**src/rtl/univ_shift_reg_if.sv**
```systemverilog
// Bus bundle for univ_shift_reg: mode/data/burst controls in, register contents and status out.
interface univ_shift_reg_if #(
    parameter int WIDTH = 8
);
    localparam int CNT_W = $clog2(WIDTH + 1);

    logic [1:0]       mode;
    logic             rot;
    logic             sin_r;
    logic             sin_l;
    logic [WIDTH-1:0] d;
    logic             start;
    logic [CNT_W-1:0] cnt;
    logic [WIDTH-1:0] q;
    logic             so_r;
    logic             so_l;
    logic             busy;
    logic             done;

    modport master (
        output mode, rot, sin_r, sin_l, d, start, cnt,
        input  q, so_r, so_l, busy, done
    );

    modport slave (
        input  mode, rot, sin_r, sin_l, d, start, cnt,
        output q, so_r, so_l, busy, done
    );
endinterface

```
**src/rtl/univ_shift_reg.sv**
```systemverilog
// Universal shift register: hold / shift right / shift left / load each clock,
// plus a counted burst shift that runs on its own once started.
//
// state | meaning
// IDLE  | mode applied to q every clock; a valid start latches a burst
// BURST | one shift per clock with latched direction/rot; mode/d/start/cnt ignored
module univ_shift_reg #(
    parameter int WIDTH = 8
) (
    input  logic              clk,
    input  logic              rst_,
    univ_shift_reg_if.slave   bus
);
    localparam int CNT_W = $clog2(WIDTH + 1);

    typedef enum logic {
        IDLE  = 1'b0,
        BURST = 1'b1
    } state_t;

    state_t           state, state_nxt;
    logic [WIDTH-1:0] q_r, q_nxt;
    logic [CNT_W-1:0] cnt_r;
    logic             dir_left_r;
    logic             rot_r;
    logic             done_r;
    logic             accept;
    logic             last_shift;
    logic             shift_r, shift_l, load, rot_sel, busy;

    assign accept     = (state == IDLE) && bus.start && bus.cnt != '0 &&
                        (bus.mode == 2'b01 || bus.mode == 2'b10);
    assign last_shift = (state == BURST) && (cnt_r == CNT_W'(1));

    always_ff @(posedge clk or negedge rst_) begin
        if (!rst_) state <= IDLE;
        else       state <= state_nxt;
    end

    always_comb begin
        state_nxt = state;
        case (state)
            IDLE:    if (accept)     state_nxt = BURST;
            BURST:   if (last_shift) state_nxt = IDLE;
            default: state_nxt = IDLE;
        endcase
    end

    always_comb begin
        shift_r = 1'b0;
        shift_l = 1'b0;
        load    = 1'b0;
        rot_sel = bus.rot;
        busy    = 1'b0;
        case (state)
            IDLE: begin
                // The start cycle of an accepted burst holds q.
                if (!accept) begin
                    shift_r = (bus.mode == 2'b01);
                    shift_l = (bus.mode == 2'b10);
                    load    = (bus.mode == 2'b11);
                end
            end
            BURST: begin
                shift_r = !dir_left_r;
                shift_l = dir_left_r;
                rot_sel = rot_r;
                busy    = 1'b1;
            end
            default: ;
        endcase
    end

    always_comb begin
        q_nxt = q_r;
        if (load)
            q_nxt = bus.d;
        else if (shift_r)
            q_nxt = {(rot_sel ? q_r[0] : bus.sin_r), q_r[WIDTH-1:1]};
        else if (shift_l)
            q_nxt = {q_r[WIDTH-2:0], (rot_sel ? q_r[WIDTH-1] : bus.sin_l)};
    end

    always_ff @(posedge clk or negedge rst_) begin
        if (!rst_) begin
            q_r        <= '0;
            cnt_r      <= '0;
            dir_left_r <= 1'b0;
            rot_r      <= 1'b0;
            done_r     <= 1'b0;
        end else begin
            q_r    <= q_nxt;
            done_r <= last_shift;
            if (accept) begin
                cnt_r      <= bus.cnt;
                dir_left_r <= bus.mode[1];
                rot_r      <= bus.rot;
            end else if (state == BURST) begin
                cnt_r <= cnt_r - CNT_W'(1);
            end
        end
    end

    assign bus.q    = q_r;
    assign bus.so_r = q_r[0];
    assign bus.so_l = q_r[WIDTH-1];
    assign bus.busy = busy;
    assign bus.done = done_r;
endmodule

```
**src/flat_wrapper.sv**
```systemverilog
// flat-port wrapper written by rule: the top's interface ports become plain ports
module univ_shift_reg_flat 
#(
    parameter int WIDTH = 8
)
  (clk, rst_, bus_mode, bus_rot, bus_sin_r, bus_sin_l, bus_d, bus_start, bus_cnt, bus_q, bus_so_r, bus_so_l, bus_busy, bus_done);
  univ_shift_reg_if #(.WIDTH(WIDTH)) bus_i ();
  input  logic clk;
  input  logic rst_;
  input wire logic [$bits(bus_i.mode)-1:0] bus_mode;
  input wire logic [$bits(bus_i.rot)-1:0] bus_rot;
  input wire logic [$bits(bus_i.sin_r)-1:0] bus_sin_r;
  input wire logic [$bits(bus_i.sin_l)-1:0] bus_sin_l;
  input wire logic [$bits(bus_i.d)-1:0] bus_d;
  input wire logic [$bits(bus_i.start)-1:0] bus_start;
  input wire logic [$bits(bus_i.cnt)-1:0] bus_cnt;
  output wire logic [$bits(bus_i.q)-1:0] bus_q;
  output wire logic [$bits(bus_i.so_r)-1:0] bus_so_r;
  output wire logic [$bits(bus_i.so_l)-1:0] bus_so_l;
  output wire logic [$bits(bus_i.busy)-1:0] bus_busy;
  output wire logic [$bits(bus_i.done)-1:0] bus_done;
  assign bus_i.mode = bus_mode;
  assign bus_i.rot = bus_rot;
  assign bus_i.sin_r = bus_sin_r;
  assign bus_i.sin_l = bus_sin_l;
  assign bus_i.d = bus_d;
  assign bus_i.start = bus_start;
  assign bus_i.cnt = bus_cnt;
  assign bus_q = bus_i.q;
  assign bus_so_r = bus_i.so_r;
  assign bus_so_l = bus_i.so_l;
  assign bus_busy = bus_i.busy;
  assign bus_done = bus_i.done;
  univ_shift_reg #(.WIDTH(WIDTH)) u_core (.clk(clk), .rst_(rst_), .bus(bus_i));
endmodule
```
**config.mk**
```make
export PLATFORM = ihp-sg13g2
export DESIGN_NAME = univ_shift_reg_flat
export DESIGN_NICKNAME = d
export VERILOG_FILES = /design/src/rtl/univ_shift_reg_if.sv /design/src/rtl/univ_shift_reg.sv /design/src/flat_wrapper.sv
export SDC_FILE = /design/constraint.sdc
export NUM_CORES = 1
export LEC_CHECK = 0
export ABC_AREA = 1
export BUFFER_PORTS_ARGS = -buffer_cell sg13g2_buf_2
export CORE_MARGIN = 20
export CORE_UTILIZATION = 47
export DETAILED_ROUTE_END_ITERATION = 10
export PLACE_DENSITY = 0.87
export SYNTH_ARGS = -nofsm -noshare
export SYNTH_HDL_FRONTEND = slang
export SYNTH_SLANG_ARGS = --single-unit
```
**constraint.sdc**
```tcl
create_clock -name clk -period 1 [get_ports clk]
set_input_delay 0.2 -clock clk [delete_from_list [all_inputs] [get_ports clk]]
set_output_delay 0.2 -clock clk [all_outputs]
set_load 0.005 [all_outputs]
```
* Word level (Yosys, flattened, before mapping)
Index checks and enable logic that the tools add are counted.
** Cells by class
- Add/sub/neg operators :: 1
- Reduce and logical (&&, ||, !) cells :: 9
- Equal/unequal tests :: 4
- Bitwise gates (word level) :: 1
- Multiplexer cells :: 18
** Operators by type and width (number)
- 8-bit 2-to-1 mux :: 3
- 1-bit 2-to-1 mux :: 10
- 4-bit 2-to-1 mux :: 2
- 1-bit one-hot mux with 2 select lines :: 3
- 2-bit equality test (second input constant) :: 2
- 4-bit by 1-bit equality test with 1-bit output (second input constant) :: 1
- 1-bit logical AND :: 4
- 4-bit nonzero test :: 1
- 4-bit by 1-bit subtractor with 4-bit output (second input constant) :: 1
- 3-bit nonzero test :: 1
- 2-bit by 1-bit equality test with 1-bit output (second input constant) :: 1
- 2-bit nonzero test :: 1
- 1-bit zero test :: 1
- 1-bit logical OR :: 1
- 1-bit NOT :: 1
** Storage, ports and cells
- Bits in registers :: 16
- Word-level logic and storage cells :: 39
- Output and inout port bits :: 12

* Depth between registers and ports, before layout
Gate-level depths: netlist of the first run.
- Depth after elaboration :: 9
- Mapped depth :: 10
- Gate-level depth less buffers :: 9

* Least setup slack after synthesis of the first run
Ideal clock, no wire load.
- Kind :: reg-to-reg
- Start point :: register u_core.state
- End point :: register u_core.q_r[5], in the netlist u_core.bus.q[5]
- Library setup time :: 0.118 ns
- Data arrival time :: 0.894 ns
- Setup slack :: -0.012 ns
- Required time :: 0.882 ns
- Period minus slack after synthesis :: 1.012 ns
- Cell stages (with the launch flop) :: 11
- Cell sequence :: dfrbpq_1 > inv_4 > and3_1 > buf_8 > inv_8 > nand2_2 > a21oi_2 > buf_8 > a21oi_2 > nand2_2 > nand2_2
** On the way
- Cells in the longest elaborated chain, start to end :: 8
- Elaborated cells between the ends (all ways) :: 13
- Those cells by class :: 8 x mux; 1 x bitwise; 4 x reduce/logical
** Ends and longest elaborated chain
- start: declaration :: RTL line univ_shift_reg.sv:21 : state_t state, state_nxt;
- start signal: assignment :: RTL line univ_shift_reg.sv:37 : else state <= state_nxt;
- 1-bit NOT :: RTL line univ_shift_reg.sv:31, univ_shift_reg.sv:55
- 1-bit logical AND (3 in a row) :: RTL line univ_shift_reg.sv:31 : assign accept = (state == IDLE) && bus.start && bus.cnt != '0 &&
- 1-bit 2-to-1 mux :: RTL line univ_shift_reg.sv:58 : if (!accept) begin
- 1-bit one-hot mux with 2 select lines :: RTL line univ_shift_reg.sv:55 : case (state)
- 8-bit 2-to-1 mux :: RTL line univ_shift_reg.sv:78 : else if (shift_r)
- 8-bit 2-to-1 mux :: RTL line univ_shift_reg.sv:76 : if (load)
- end signal: assignment :: RTL line univ_shift_reg.sv:92 : q_r <= q_nxt;
- end: declaration :: RTL line univ_shift_reg.sv:22 : logic [WIDTH-1:0] q_r, q_nxt;
Parallel ways exist; a longest one is shown, timed or not.
A chain may end at the register's enable or synchronous reset.

* Final worst setup path of the first run
- Start point :: register u_core.state
- End point :: register u_core.q_r[0], in the netlist u_core.bus.q[0]
The elaborated chain is that of the path after synthesis.

==> summary.json, run 1 <==
{
  "status": {"value": "finished clean"},
  "syn_to_final_growth": {"value": 24.5, "unit": "%"},
  "num-fill-cells": {"value": 197},
  "die_y": {"value": 102, "unit": "um"},
  "grt_max_degree": {"value": 9},
  "drt_pass1_iterations": {"value": 4},
  "finalNonFillerCells": {"value": 183},
  "diodes_inserted": {"value": 0},
  "multi_input_comb_area": {"value": 891, "unit": "um^2"},
  "path_cells": {"value": "inv_4 > and3_2 > inv_8 > nand2_2 > a21oi_2 > buf_8 > a21oi_1 > nand2_1 > nand2_1"},
  "ir_drop": {"value": 14.2, "unit": "mV"},
  "clock-root-buffer": {"value": "buf_2"},
  "wl_per_cell": {"value": 21.3, "unit": "um"},
  "dpl.cell_count": {"value": 175},
  "cp_num_cells": {"value": 9},
  "globalRouteOverflowTotal": {"value": 0},
  "fin_hold_ws": {"value": 0.174, "unit": "ns"},
  "critPathTopFamily": {"value": "simple AND/OR/NAND/NOR gates"},
  "post_synthesis_sequential_element_count": {"value": 16},
  "crit_path_max_incr_delay": {"value": 0.23, "unit": "ns"},
  "drv_fanout": {"value": 0},
  "drc": {"value": 0},
  "avgSynthCellArea": {"value": 13.5, "unit": "um^2"},
  "finalSetupViolCount": {"value": 0},
  "yosysUniqueCellTypes": {"value": 22},
  "place.gp.congestion": {"value": 0.521},
  "r2r.worst_path.cells": {"value": 9},
  "cts_num_sinks": {"value": 16},
  "path_clk_slew": {"value": 0.06, "unit": "ns"},
  "crit_top_cell": {"value": "nand2_1"},
  "synth_top_cell_area_share": {"value": 0.430},
  "drt_iter0_drc": {"value": 79},
  "wire_length_of_the_first_global_routing_pass": {"value": 6420, "unit": "um"},
  "worst_endpoint_data_arrival_time": {"value": 1.04, "unit": "ns"},
  "most-common-layout-cells": {"value": "nand2_1, buf_2, nand3_1, dfrbpq_1, inv_1"},
  "floorplan.rows": {"value": 15},
  "mostFrequentLayoutCell": {"value": "nand2_1"},
  "timing.critical_path.to_type": {"value": "flip-flop"},
  "path_max_fanout": {"value": 8},
  "floorplan.initialDensity": {"value": 0.519},
  "critical_path.n_buffers_inverters": {"value": 3},
  "ioPinCount": {"value": 32},
  "post-route-util": {"value": 0.647},
  "number_of_buffers_added_by_the_clock_tree_synthesis_step": {"value": 5},
  "post_synth_instance_area": {"value": 1820, "unit": "um^2"},
  "synth_sequential_area_ratio": {"value": 0.430},
  "synth_nets": {"value": 155},
  "hold_violations": {"value": 0},
  "deepest_level_of_the_cts_h_tree": {"value": 2},
  "totalWireLength": {"value": 3900, "unit": "um"},
  "tap-cell-count": {"value": 0},
  "fin_tns_setup": {"value": 0, "unit": "ns"},
  "fin_total_pwr": {"value": 0.00288, "unit": "W"},
  "grt_antenna_before_repair": {"value": 0},
  "worst-endpoint-required": {"value": 1.08, "unit": "ns"},
  "core_region_area": {"value": 3510, "unit": "um^2"},
  "yosysWarningCount": {"value": 1},
  "antenna_left": {"value": 0},
  "setup_clock_skew_after_layout": {"value": 0.00477, "unit": "ns"},
  "postCtsSetupRepairBufs": {"value": 0},
  "cts_hold_buf": {"value": 0},
  "syn_inst": {"value": 135},
  "clockBufferDepth": {"value": 2},
  "synth.top_cells.by_area": {"value": "dfrbpq_1, nand2_1, nand3_1"},
  "power_per_cell_area": {"value": 1270, "unit": "nW/um^2"},
  "worst_slew_margin_rel": {"value": 0.907},
  "post-dp-hpwl": {"value": 3200, "unit": "um"},
  "layout_min_cycle_time": {"value": 0.953, "unit": "ns"},
  "cp-start-kind": {"value": "flip-flop"},
  "final_slew_violations": {"value": 0},
  "worst-slew-pin-transition": {"value": 0.234, "unit": "ns"},
  "worst_hold_path_type": {"value": "in2reg"},
  "dieArea": {"value": 10500, "unit": "um^2"},
  "finish.net_count": {"value": 202},
  "classification_of_the_worst_setup_path": {"value": "reg2reg"},
  "first_global_vias": {"value": 1012},
  "grt_usage": {"value": 0.0556},
  "rsz0062_at_grt": {"value": "yes"},
  "timing.max_cap.violations": {"value": 0},
  "die-width": {"value": 102, "unit": "um"},
  "clk_latency": {"value": 0.19, "unit": "ns"},
  "register_area": {"value": 786, "unit": "um^2"},
  "vias_per_cell": {"value": 5.50},
  "cts_tree": {"value": "built"},
  "p_leak": {"value": 89.5, "unit": "nW"},
  "fmax": {"value": 1.05, "unit": "GHz"},
  "post-route-period-util": {"value": 0.953},
  "synth.largest_area_cell": {"value": "dfrbpq_1"},
  "drive_gt1_frac": {"value": 0.328},
  "port_buffers": {"value": 31},
  "dr_vias": {"value": 1007},
  "whs_path_depth": {"value": 3},
  "crit_path_top_delay_cell": {"value": "dfrbpq_2"}
}
-- through the flow --
| stage | instance area (um^2) | worst slack (ns) |
|---|---|---|
| 6_report | 2270 | 0.0467 |
| 5_1_grt | 2270 | -0.00321 |
| 4_1_cts | 2230 | 0.00456 |
| 3_5_place_dp | 2160 | -0.0580 |
| 3_3_place_gp | 2160 | -0.00224 |
| 2_1_floorplan | 1830 | 0.0382 |
-- cell usage after synthesis --
master,count
a21oi_1,8
a21oi_2,3
dfrbpq_1,16
nor2_1,6
and3_1,1
inv_8,1
mux2_1,1
nand2b_1,1
nand2_1,43
buf_8,2
inv_1,13
inv_2,1
o21ai_1,3
a22oi_1,1
nor4_1,1
nand2_2,7
buf_1,2
xnor2_1,1
xor2_1,2
nand3_1,20
inv_4,1
nor3_1,1
-- power by group --
part	switching, W	total, W	internal [W]
combinational	0.000590	0.00112	0.000534
sequential	0.000172	0.00147	0.00129
clock	0.000155	0.000288	0.000132
total	0.000917	0.00288	0.00196
-- sequential cells by signal, indices dropped and copies added, names as in the netlist --
name               flops
u_core.cnt_r           4
u_core.dir_left_r      1
u_core.bus.done        1
u_core.rot_r           1
u_core.bus.q           8
u_core.state           1
-- per-layer routing --
layer   wire, um  GRT usage  share of wire  up-vias
Metal5         0          0              0        -
Metal4       171   0.000460          0.044        0
Metal3      1590     0.0769           0.41       37
Metal2      2140      0.156           0.55      433
Metal1         -          -              -      537
-- cell families (layout without fill, tap and decap cells) --
kind of cell,Yosys count,after routing,synth area share
multiplexers,1,1,0.00995
AND/OR/NAND/NOR,80,80,0.359
AO/OA/AOI/OAI,15,15,0.0846
flip-flops,16,16,0.430
buffers and inverters,20,68,0.0925
XOR/XNOR,3,3,0.0239
-- tightest hold or removal path: stages --
cell,delay [ns]
buf_2,0.06
nand2_1,0.04
o21ai_1,0.04
-- worst paths after layout --
path,startpoint,end,slack [ns]
worst max-delay path,u_core.state$_DFF_PN0_,u_core.bus.q[0]$_DFFE_PN0P_,0.05
worst min-delay path,bus_cnt[3],u_core.cnt_r[3]$_DFFE_PN0P_,0.17
worst max register to register,u_core.state$_DFF_PN0_,u_core.bus.q[0]$_DFFE_PN0P_,0.05
worst min register to register,u_core.cnt_r[2]$_DFFE_PN0P_,u_core.bus.done$_DFF_PN0_,0.29
max in group asynchronous,rst_,u_core.bus.q[1]$_DFFE_PN0P_,0.53
min in group asynchronous,rst_,u_core.cnt_r[0]$_DFFE_PN0P_,0.18
-- repair_timing --
item / CTS / global route
resized for setup: 1 / 8
pin swaps: 0 / 2
setup endpoints to repair: 1 / 8
-- layout make-up --
cell class,count,share of cell area
inverters,16,0.0472
multi-input cells,99,0.392
clock buffers,8,0.0296
flip-flops and latches,16,0.346
repair buffers,44,0.185
No activity file was read; power rests on OpenSTA's default activity.
==> run 2: changes to the inputs <==
Settings changed: REMOVE_ABC_BUFFERS set to 1.
==> run 2 against run 1 <==
Effect of this change: global-route usage decreased by 0.35 points; final area decreased by 1.1%; via count decreased by 4.4%; register-to-register slack about the same; maximum frequency increased by 1.3%; clock power decreased by 18%; clock skew increased by 0.0024 ns; critical path depth unchanged; worst hold slack improved by 0.0097 ns; sequential power about the same; combinational power about the same; critical path type unchanged; largest cell class unchanged; highest routed layer unchanged.
==> summary.json, run 2 (synthesis gave the netlist of run 1 again) <==
{
  "worst-slew-pin-transition": {"value": 0.234, "unit": "ns", "change": "-0.000599 ns"},
  "r2r-end": {"value": "u_core.bus.q[2]$_DFFE_PN0P_"},
  "largest_register_ff_count": {"value": 8, "change": "unchanged"},
  "drt_pass1_iterations": {"value": 4, "change": "unchanged"},
  "ioPinCount": {"value": 32, "change": "unchanged"},
  "clockBufferDepth": {"value": 2, "change": "unchanged"},
  "worst_endpoint_data_arrival_time": {"value": 1.01, "unit": "ns", "change": "-0.03 ns"},
  "status": {"value": "finished clean"},
  "floorplan.initialDensity": {"value": 0.519, "change": "unchanged"},
  "path_max_fanout": {"value": 8, "change": "unchanged"},
  "die-width": {"value": 102, "unit": "um", "change": "unchanged"},
  "layout_min_cycle_time": {"value": 0.941, "unit": "ns", "change": "-0.0119 ns"},
  "globalRouteOverflowTotal": {"value": 0, "change": "unchanged"},
  "worst_slew_margin_rel": {"value": 0.907, "change": "about the same"},
  "port_buffers": {"value": 31, "change": "unchanged"},
  "setup_clock_skew_after_layout": {"value": 0.00716, "unit": "ns", "change": "+0.00239 ns"},
  "fin_hold_ws": {"value": 0.183, "unit": "ns", "change": "+0.00974 ns"},
  "whs_path_depth": {"value": 3, "change": "unchanged"},
  "tap-cell-count": {"value": 0, "change": "unchanged"},
  "final_slew_violations": {"value": 0, "change": "unchanged"},
  "most-common-layout-cells": {"value": "nand2_1, buf_2, nand3_1, dfrbpq_1, inv_1"},
  "fin_total_pwr": {"value": 0.00283, "unit": "W", "change": "-1.8%"},
  "dr_vias": {"value": 963, "change": "-4.4%"},
  "grt_antenna_before_repair": {"value": 0, "change": "unchanged"},
  "worst_hold_path_type": {"value": "in2reg"},
  "classification_of_the_worst_setup_path": {"value": "reg2reg"},
  "cts_tree": {"value": "built"},
  "hold_violations": {"value": 0, "change": "unchanged"},
  "ir_drop": {"value": 11.0, "unit": "mV", "change": "-22%"},
  "drc": {"value": 0, "change": "unchanged"},
  "grt_usage": {"value": 0.0521, "change": "-0.00355"},
  "worst_slack": {"value": 0.0585, "unit": "ns", "change": "+0.0119 ns"},
  "post-route-period-util": {"value": 0.941, "change": "-0.0119"},
  "cts_hold_buf": {"value": 0, "change": "unchanged"},
  "worst-endpoint-required": {"value": 1.07, "unit": "ns", "change": "about the same"},
  "placement.setup.worst_slack": {"value": -0.0364, "unit": "ns", "change": "+0.0216 ns"},
  "floorplan.rows": {"value": 15, "change": "unchanged"},
  "holdPathEnd": {"value": "u_core.cnt_r[3]$_DFFE_PN0P_"},
  "clk_latency": {"value": 0.18, "unit": "ns", "change": "about the same"},
  "place.gp.congestion": {"value": 0.525, "change": "+0.63%"},
  "diodes_inserted": {"value": 0, "change": "unchanged"},
  "num-fill-cells": {"value": 198, "change": "+0.51%"},
  "finalSetupViolCount": {"value": 0, "change": "unchanged"},
  "drt_iter0_drc": {"value": 30, "change": "-62%"},
  "dieArea": {"value": 10500, "unit": "um^2", "change": "unchanged"},
  "drv_fanout": {"value": 0, "change": "unchanged"},
  "worstHoldStart": {"value": "bus_cnt[3]"},
  "syn_to_final_growth": {"value": 23.1, "unit": "%"},
  "finish.net_count": {"value": 203, "change": "+0.50%"},
  "fmax": {"value": 1.06, "unit": "GHz", "change": "+1.3%"},
  "crit-reg2reg-launch": {"value": "u_core.state$_DFF_PN0_"},
  "post-dp-hpwl": {"value": 3110, "unit": "um", "change": "-2.8%"},
  "wire_length_of_the_first_global_routing_pass": {"value": 5930, "unit": "um", "change": "-7.7%"},
  "r2r.worst_path.cells": {"value": 9, "change": "unchanged"},
  "flop_to_flop_setup_slack": {"value": 0.06, "unit": "ns", "change": "about the same"},
  "core_region_area": {"value": 3510, "unit": "um^2", "change": "unchanged"},
  "wl_per_cell": {"value": 21.1, "unit": "um", "change": "-1.1%"},
  "multi_input_comb_area": {"value": 882, "unit": "um^2", "change": "-1.0%"},
  "grt_max_degree": {"value": 9, "change": "unchanged"},
  "totalWireLength": {"value": 3810, "unit": "um", "change": "-2.2%"},
  "cts_num_sinks": {"value": 16, "change": "unchanged"},
  "p_leak": {"value": 91.3, "unit": "nW", "change": "+2.0%"},
  "first_global_vias": {"value": 952, "change": "-5.9%"},
  "cp-start-kind": {"value": "flip-flop"},
  "drive_gt1_frac": {"value": 0.343, "change": "+0.0147"},
  "register_area": {"value": 786, "unit": "um^2", "change": "unchanged"},
  "timing.max_cap.violations": {"value": 0, "change": "unchanged"},
  "vias_per_cell": {"value": 5.32, "change": "-3.3%"},
  "deepest_level_of_the_cts_h_tree": {"value": 2, "change": "unchanged"},
  "number_of_buffers_added_by_the_clock_tree_synthesis_step": {"value": 5, "change": "unchanged"},
  "die_y": {"value": 102, "unit": "um", "change": "unchanged"},
  "timing.critical_path.to_type": {"value": "flip-flop"},
  "clock-root-buffer": {"value": "buf_2"},
  "power_per_cell_area": {"value": 1260, "unit": "nW/um^2", "change": "-0.71%"},
  "path_clk_slew": {"value": 0.05, "unit": "ns", "change": "about the same"},
  "fin_tns_setup": {"value": 0, "unit": "ns", "change": "unchanged"},
  "antenna_left": {"value": 0, "change": "unchanged"}
}
==> run 2: power by group <==
| part | switching [W] | internal [W] |
|---|---|---|
| Clock | 0.000138 | 0.0000988 |
| Combinational | 0.000596 | 0.000538 |
| Sequential | 0.000161 | 0.00130 |
| Total | 0.000894 | 0.00193 |
==> run 2: through the flow <==
stage               instance area, um^2  std cells  utilization
finish                             2240        181        0.639
global route                       2240        181        0.639
CTS                                2220        181        0.631
detailed placement                 2170        176        0.618
global placement                   2170        176        0.618
floorplan                          1760        131            -
==> run 2: worst max-delay path by stage <==
| stage | from | to | slack, ns |
|---|---|---|---|
| finish | u_core.state$_DFF_PN0_ | u_core.bus.q[2]$_DFFE_PN0P_ | 0.06 |
| global route | u_core.state$_DFF_PN0_ | u_core.bus.q[1]$_DFFE_PN0P_ | -0.004 |
| global placement | bus_mode[0] | u_core.bus.q[7]$_DFFE_PN0P_ | 0.009 |
| floorplan | u_core.state$_DFF_PN0_ | u_core.bus.q[0]$_DFFE_PN0P_ | -0.07 |
| detailed placement | bus_cnt[0] | u_core.bus.q[2]$_DFFE_PN0P_ | -0.04 |
| CTS | u_core.state$_DFF_PN0_ | u_core.bus.q[2]$_DFFE_PN0P_ | 0.02 |
==> run 2: what timing repair did <==
action,4_1_cts,5_1_grt
setup endpoints to repair,3,8
setup buffers,0,0
gates resized for setup,1,9
==> run 2: final cells by class <==
type / instances / area share
Timing Repair Buffer: 45 / 0.189
Inverter: 16 / 0.0477
Multi-Input combinational cell: 99 / 0.393
Clock buffer: 5 / 0.0202
Sequential cell: 16 / 0.350
==> run 2: routing by layer <==
| metal | share of wire | vias up | GRT usage | wire length [um] |
|---|---|---|---|---|
| Metal5 | 0 | - | 0 | 0 |
| Metal2 | 0.55 | 412 | 0.132 | 2110 |
| Metal3 | 0.43 | 13 | 0.0831 | 1640 |
| Metal4 | 0.015 | 0 | 0 | 58 |
| Metal1 | - | 538 | - | - |
==> run 2: critical path: stages, from the launching register on <==
cell      delay, ns
dfrbpq_2       0.22
inv_4          0.03
and3_2         0.17
inv_8          0.03
nand2_2        0.03
a21oi_2        0.05
buf_8          0.11
a21oi_1        0.09
nand2_2        0.07
nand2_1        0.03
==> run 3: changes to the inputs <==
Settings changed: CORE_UTILIZATION 47 to 40, PLACE_DENSITY 0.87 to 0.77.
==> run 3 against run 2 <==
Effect of this change: core utilization down 12 points; power fell by 1.0%; clock power rose by 3%; clock skew is 0.00085 ns higher; combinational power about the same; highest routed layer unchanged; cell count unchanged; largest cell class unchanged; worst hold slack better by 0.0072 ns; global-route usage down 0.30 points; sequential cell count unchanged; first-iteration DRC count increased by 80%; die area up 10%; via count shrank 0.83%; critical endpoint is now u_core.bus.q[1]$_DFFE_PN0P_.
==> summary.json, run 3 (synthesis gave the netlist of run 1 again) <==
{
  "diodes_inserted": {"value": 0, "change": "unchanged"},
  "cts_num_sinks": {"value": 16, "change": "unchanged"},
  "antenna_left": {"value": 0, "change": "unchanged"},
  "p_leak": {"value": 142, "unit": "nW", "change": "+55%"},
  "place.gp.congestion": {"value": 0.545, "change": "+3.8%"},
  "first_global_vias": {"value": 1011, "change": "+6.2%"},
  "worst-slew-pin-transition": {"value": 0.216, "unit": "ns", "change": "-0.0175 ns"},
  "timing.critical_path.to_type": {"value": "flip-flop"},
  "setup_clock_skew_after_layout": {"value": 0.00801, "unit": "ns", "change": "+0.000845 ns"},
  "sw_frac_of_total": {"value": 0.317, "change": "+0.000882"},
  "rsz0062_at_grt": {"value": "no"},
  "ir_drop": {"value": 22.2, "unit": "mV", "change": "+100%"},
  "finish.net_count": {"value": 203, "change": "unchanged"},
  "path_clk_slew": {"value": 0.05, "unit": "ns", "change": "about the same"},
  "critPathTopFamily": {"value": "simple AND/OR/NAND/NOR gates"},
  "power_per_cell_area": {"value": 1250, "unit": "nW/um^2", "change": "-0.44%"},
  "crit_top_cell": {"value": "nand2_2"},
  "globalRouteOverflowTotal": {"value": 0, "change": "unchanged"},
  "r2r-end": {"value": "u_core.bus.q[1]$_DFFE_PN0P_"},
  "layout_min_cycle_time": {"value": 0.946, "unit": "ns", "change": "+0.00439 ns"},
  "worst_slew_margin_rel": {"value": 0.914, "change": "+0.00699"},
  "grt_usage": {"value": 0.0491, "change": "-0.00302"},
  "cts_hold_buf": {"value": 0, "change": "unchanged"},
  "core_region_area": {"value": 4320, "unit": "um^2", "change": "+23%"},
  "critical_path.n_buffers_inverters": {"value": 3, "change": "unchanged"},
  "final_slew_violations": {"value": 0, "change": "unchanged"},
  "die-width": {"value": 108, "unit": "um", "change": "+5.1%"},
  "vias_per_cell": {"value": 5.28, "change": "-0.83%"},
  "finalSetupViolCount": {"value": 0, "change": "unchanged"},
  "power_internal": {"value": 0.00191, "unit": "W", "change": "-1.1%"},
  "worst_slack": {"value": 0.0542, "unit": "ns", "change": "-0.00439 ns"},
  "crit_path_max_incr_delay": {"value": 0.22, "unit": "ns", "change": "about the same"},
  "drive_gt1_frac": {"value": 0.343, "change": "unchanged"},
  "cts_tree": {"value": "built"},
  "fmax": {"value": 1.06, "unit": "GHz", "change": "-0.46%"},
  "classification_of_the_worst_setup_path": {"value": "reg2reg"},
  "cp-start-kind": {"value": "flip-flop"},
  "worst-endpoint-required": {"value": 1.07, "unit": "ns", "change": "about the same"},
  "syn_to_final_growth": {"value": 22.4, "unit": "%"},
  "wl_per_cell": {"value": 20.8, "unit": "um", "change": "-1.3%"},
  "drc": {"value": 0, "change": "unchanged"},
  "worst_hold_path_type": {"value": "in2async"},
  "port_buffers": {"value": 31, "change": "unchanged"},
  "grt_max_degree": {"value": 9, "change": "unchanged"},
  "ioPinCount": {"value": 32, "change": "unchanged"},
  "seq_power_share": {"value": 0.521, "change": "+0.006"},
  "wire_length_of_the_first_global_routing_pass": {"value": 6030, "unit": "um", "change": "+1.8%"},
  "grt_antenna_before_repair": {"value": 0, "change": "unchanged"},
  "post-route-period-util": {"value": 0.946, "change": "+0.00439"},
  "dieArea": {"value": 11600, "unit": "um^2", "change": "+10%"},
  "crit-reg2reg-launch": {"value": "u_core.state$_DFF_PN0_"},
  "cp_num_cells": {"value": 9, "change": "unchanged"},
  "clockBufferDepth": {"value": 2, "change": "unchanged"},
  "die_y": {"value": 108, "unit": "um", "change": "+5.1%"},
  "floorplan.rows": {"value": 17, "change": "+2"},
  "drv_fanout": {"value": 0, "change": "unchanged"},
  "dr_vias": {"value": 955, "change": "-0.83%"},
  "status": {"value": "finished clean"},
  "totalWireLength": {"value": 3760, "unit": "um", "change": "-1.3%"},
  "postCtsSetupRepairBufs": {"value": 0, "change": "unchanged"},
  "placement.setup.worst_slack": {"value": -0.0544, "unit": "ns", "change": "-0.0181 ns"},
  "drt_iter0_drc": {"value": 54, "change": "+80%"},
  "worst_endpoint_data_arrival_time": {"value": 1.01, "unit": "ns", "change": "about the same"},
  "path_max_fanout": {"value": 5, "change": "-3"},
  "comb_power_share": {"value": 0.392, "change": "-0.009"},
  "r2r.worst_path.cells": {"value": 9, "change": "unchanged"},
  "drt_pass1_iterations": {"value": 4, "change": "unchanged"},
  "timing.max_cap.violations": {"value": 0, "change": "unchanged"},
  "flop_to_flop_setup_slack": {"value": 0.05, "unit": "ns", "change": "about the same"},
  "floorplan.initialDensity": {"value": 0.422, "change": "-0.0971"},
  "largest_register_ff_count": {"value": 8, "change": "unchanged"},
  "hold_violations": {"value": 0, "change": "unchanged"},
  "fin_total_pwr": {"value": 0.00280, "unit": "W", "change": "-1.0%"},
  "mostFrequentLayoutCell": {"value": "buf_2"},
  "power.clock.fraction": {"value": 0.087, "change": "+0.003"},
  "power.switching": {"value": 0.000888, "unit": "W", "change": "-0.72%"},
  "number_of_buffers_added_by_the_clock_tree_synthesis_step": {"value": 5, "change": "unchanged"},
  "tap-cell-count": {"value": 0, "change": "unchanged"},
  "deepest_level_of_the_cts_h_tree": {"value": 2, "change": "unchanged"},
  "crit_path_top_delay_cell": {"value": "dfrbpq_2"},
  "clk_latency": {"value": 0.19, "unit": "ns", "change": "about the same"},
  "clock-root-buffer": {"value": "buf_2"},
  "post-dp-hpwl": {"value": 3050, "unit": "um", "change": "-1.8%"},
  "path_cells": {"value": "inv_4 > and3_2 > inv_8 > nand2_2 > a21oi_2 > buf_2 > a21oi_1 > nand2_1 > nand2_2"},
  "most-common-layout-cells": {"value": "buf_2, nand2_1, nand3_1, dfrbpq_1, inv_1"}
}
## run 3: changes by cell type in the layout (fill, tap and decap cells not counted)
cell	delta
buf_1	+1
buf_8	-1
nand2_1	-1
nand2_2	+1
## run 3: metrics by stage
stage	hold slack [ns]	utilization	TNS [ns]	instances	cell area, um^2
floorplan	0.248	-	-0.564	131	1760
global placement	0.275	0.499	0	176	2150
detailed placement	0.267	0.499	-0.197	176	2150
CTS	0.183	0.511	0	181	2210
global route	0.169	0.517	0	181	2230
finish	0.191	0.517	0	181	2230
## run 3: worst max path at each step
stage	endpoint	slack, ns	from
final	u_core.bus.q[1]$_DFFE_PN0P_	0.05	u_core.state$_DFF_PN0_
after global routing	u_core.bus.q[1]$_DFFE_PN0P_	0.001	u_core.state$_DFF_PN0_
after CTS	u_core.bus.q[1]$_DFFE_PN0P_	0.001	u_core.state$_DFF_PN0_
after detailed placement	u_core.bus.q[1]$_DFFE_PN0P_	-0.05	bus_mode[0]
after global placement	u_core.bus.q[7]$_DFFE_PN0P_	0.004	bus_mode[0]
after floorplan	u_core.bus.q[0]$_DFFE_PN0P_	-0.07	u_core.state$_DFF_PN0_
## run 3: final cells by class
class                           instances  area (um^2)
Sequential cell                        16          786
Fill cell                             263         2090
Inverter                               16          107
Multi-Input combinational cell         99          885
Clock buffer                            5         45.4
Timing Repair Buffer                   45          408
## run 3: layer usage
layer	vias to the layer above	global-route usage	wire [um]
Metal2	401	0.120	1980
Metal1	536	-	-
Metal3	18	0.0810	1730
Metal5	-	0	0
Metal4	0	0	58
## run 3: repair_timing
action	4_1_cts	5_1_grt
gates resized for setup	4	8
cloned	0	0
pin swaps	0	1
endpoints found under the setup margin	7	8
## run 3: worst register-to-register path: cells and delay by family, from the launching register on
| kind | cells | stage delay (ns) |
|---|---|---|
| DFF | 1 | 0.22 |
| and+or+nand+nor | 4 | 0.31 |
| buffers and inverters | 3 | 0.18 |
| AOI/OAI and AO/OA | 2 | 0.12 |
## run 3: power groups by stage
stage	Sequential, W	Clock (W)	Combinational (W)
3_5_place_dp	0.00147	0	0.00106
4_1_cts	0.00146	0.000255	0.00107
6_report	0.00146	0.000243	0.00110
2_1_floorplan	0.00144	0	0.000649
5_1_grt	0.00149	0.000282	0.00125
3_3_place_gp	0.00146	0	0.00103
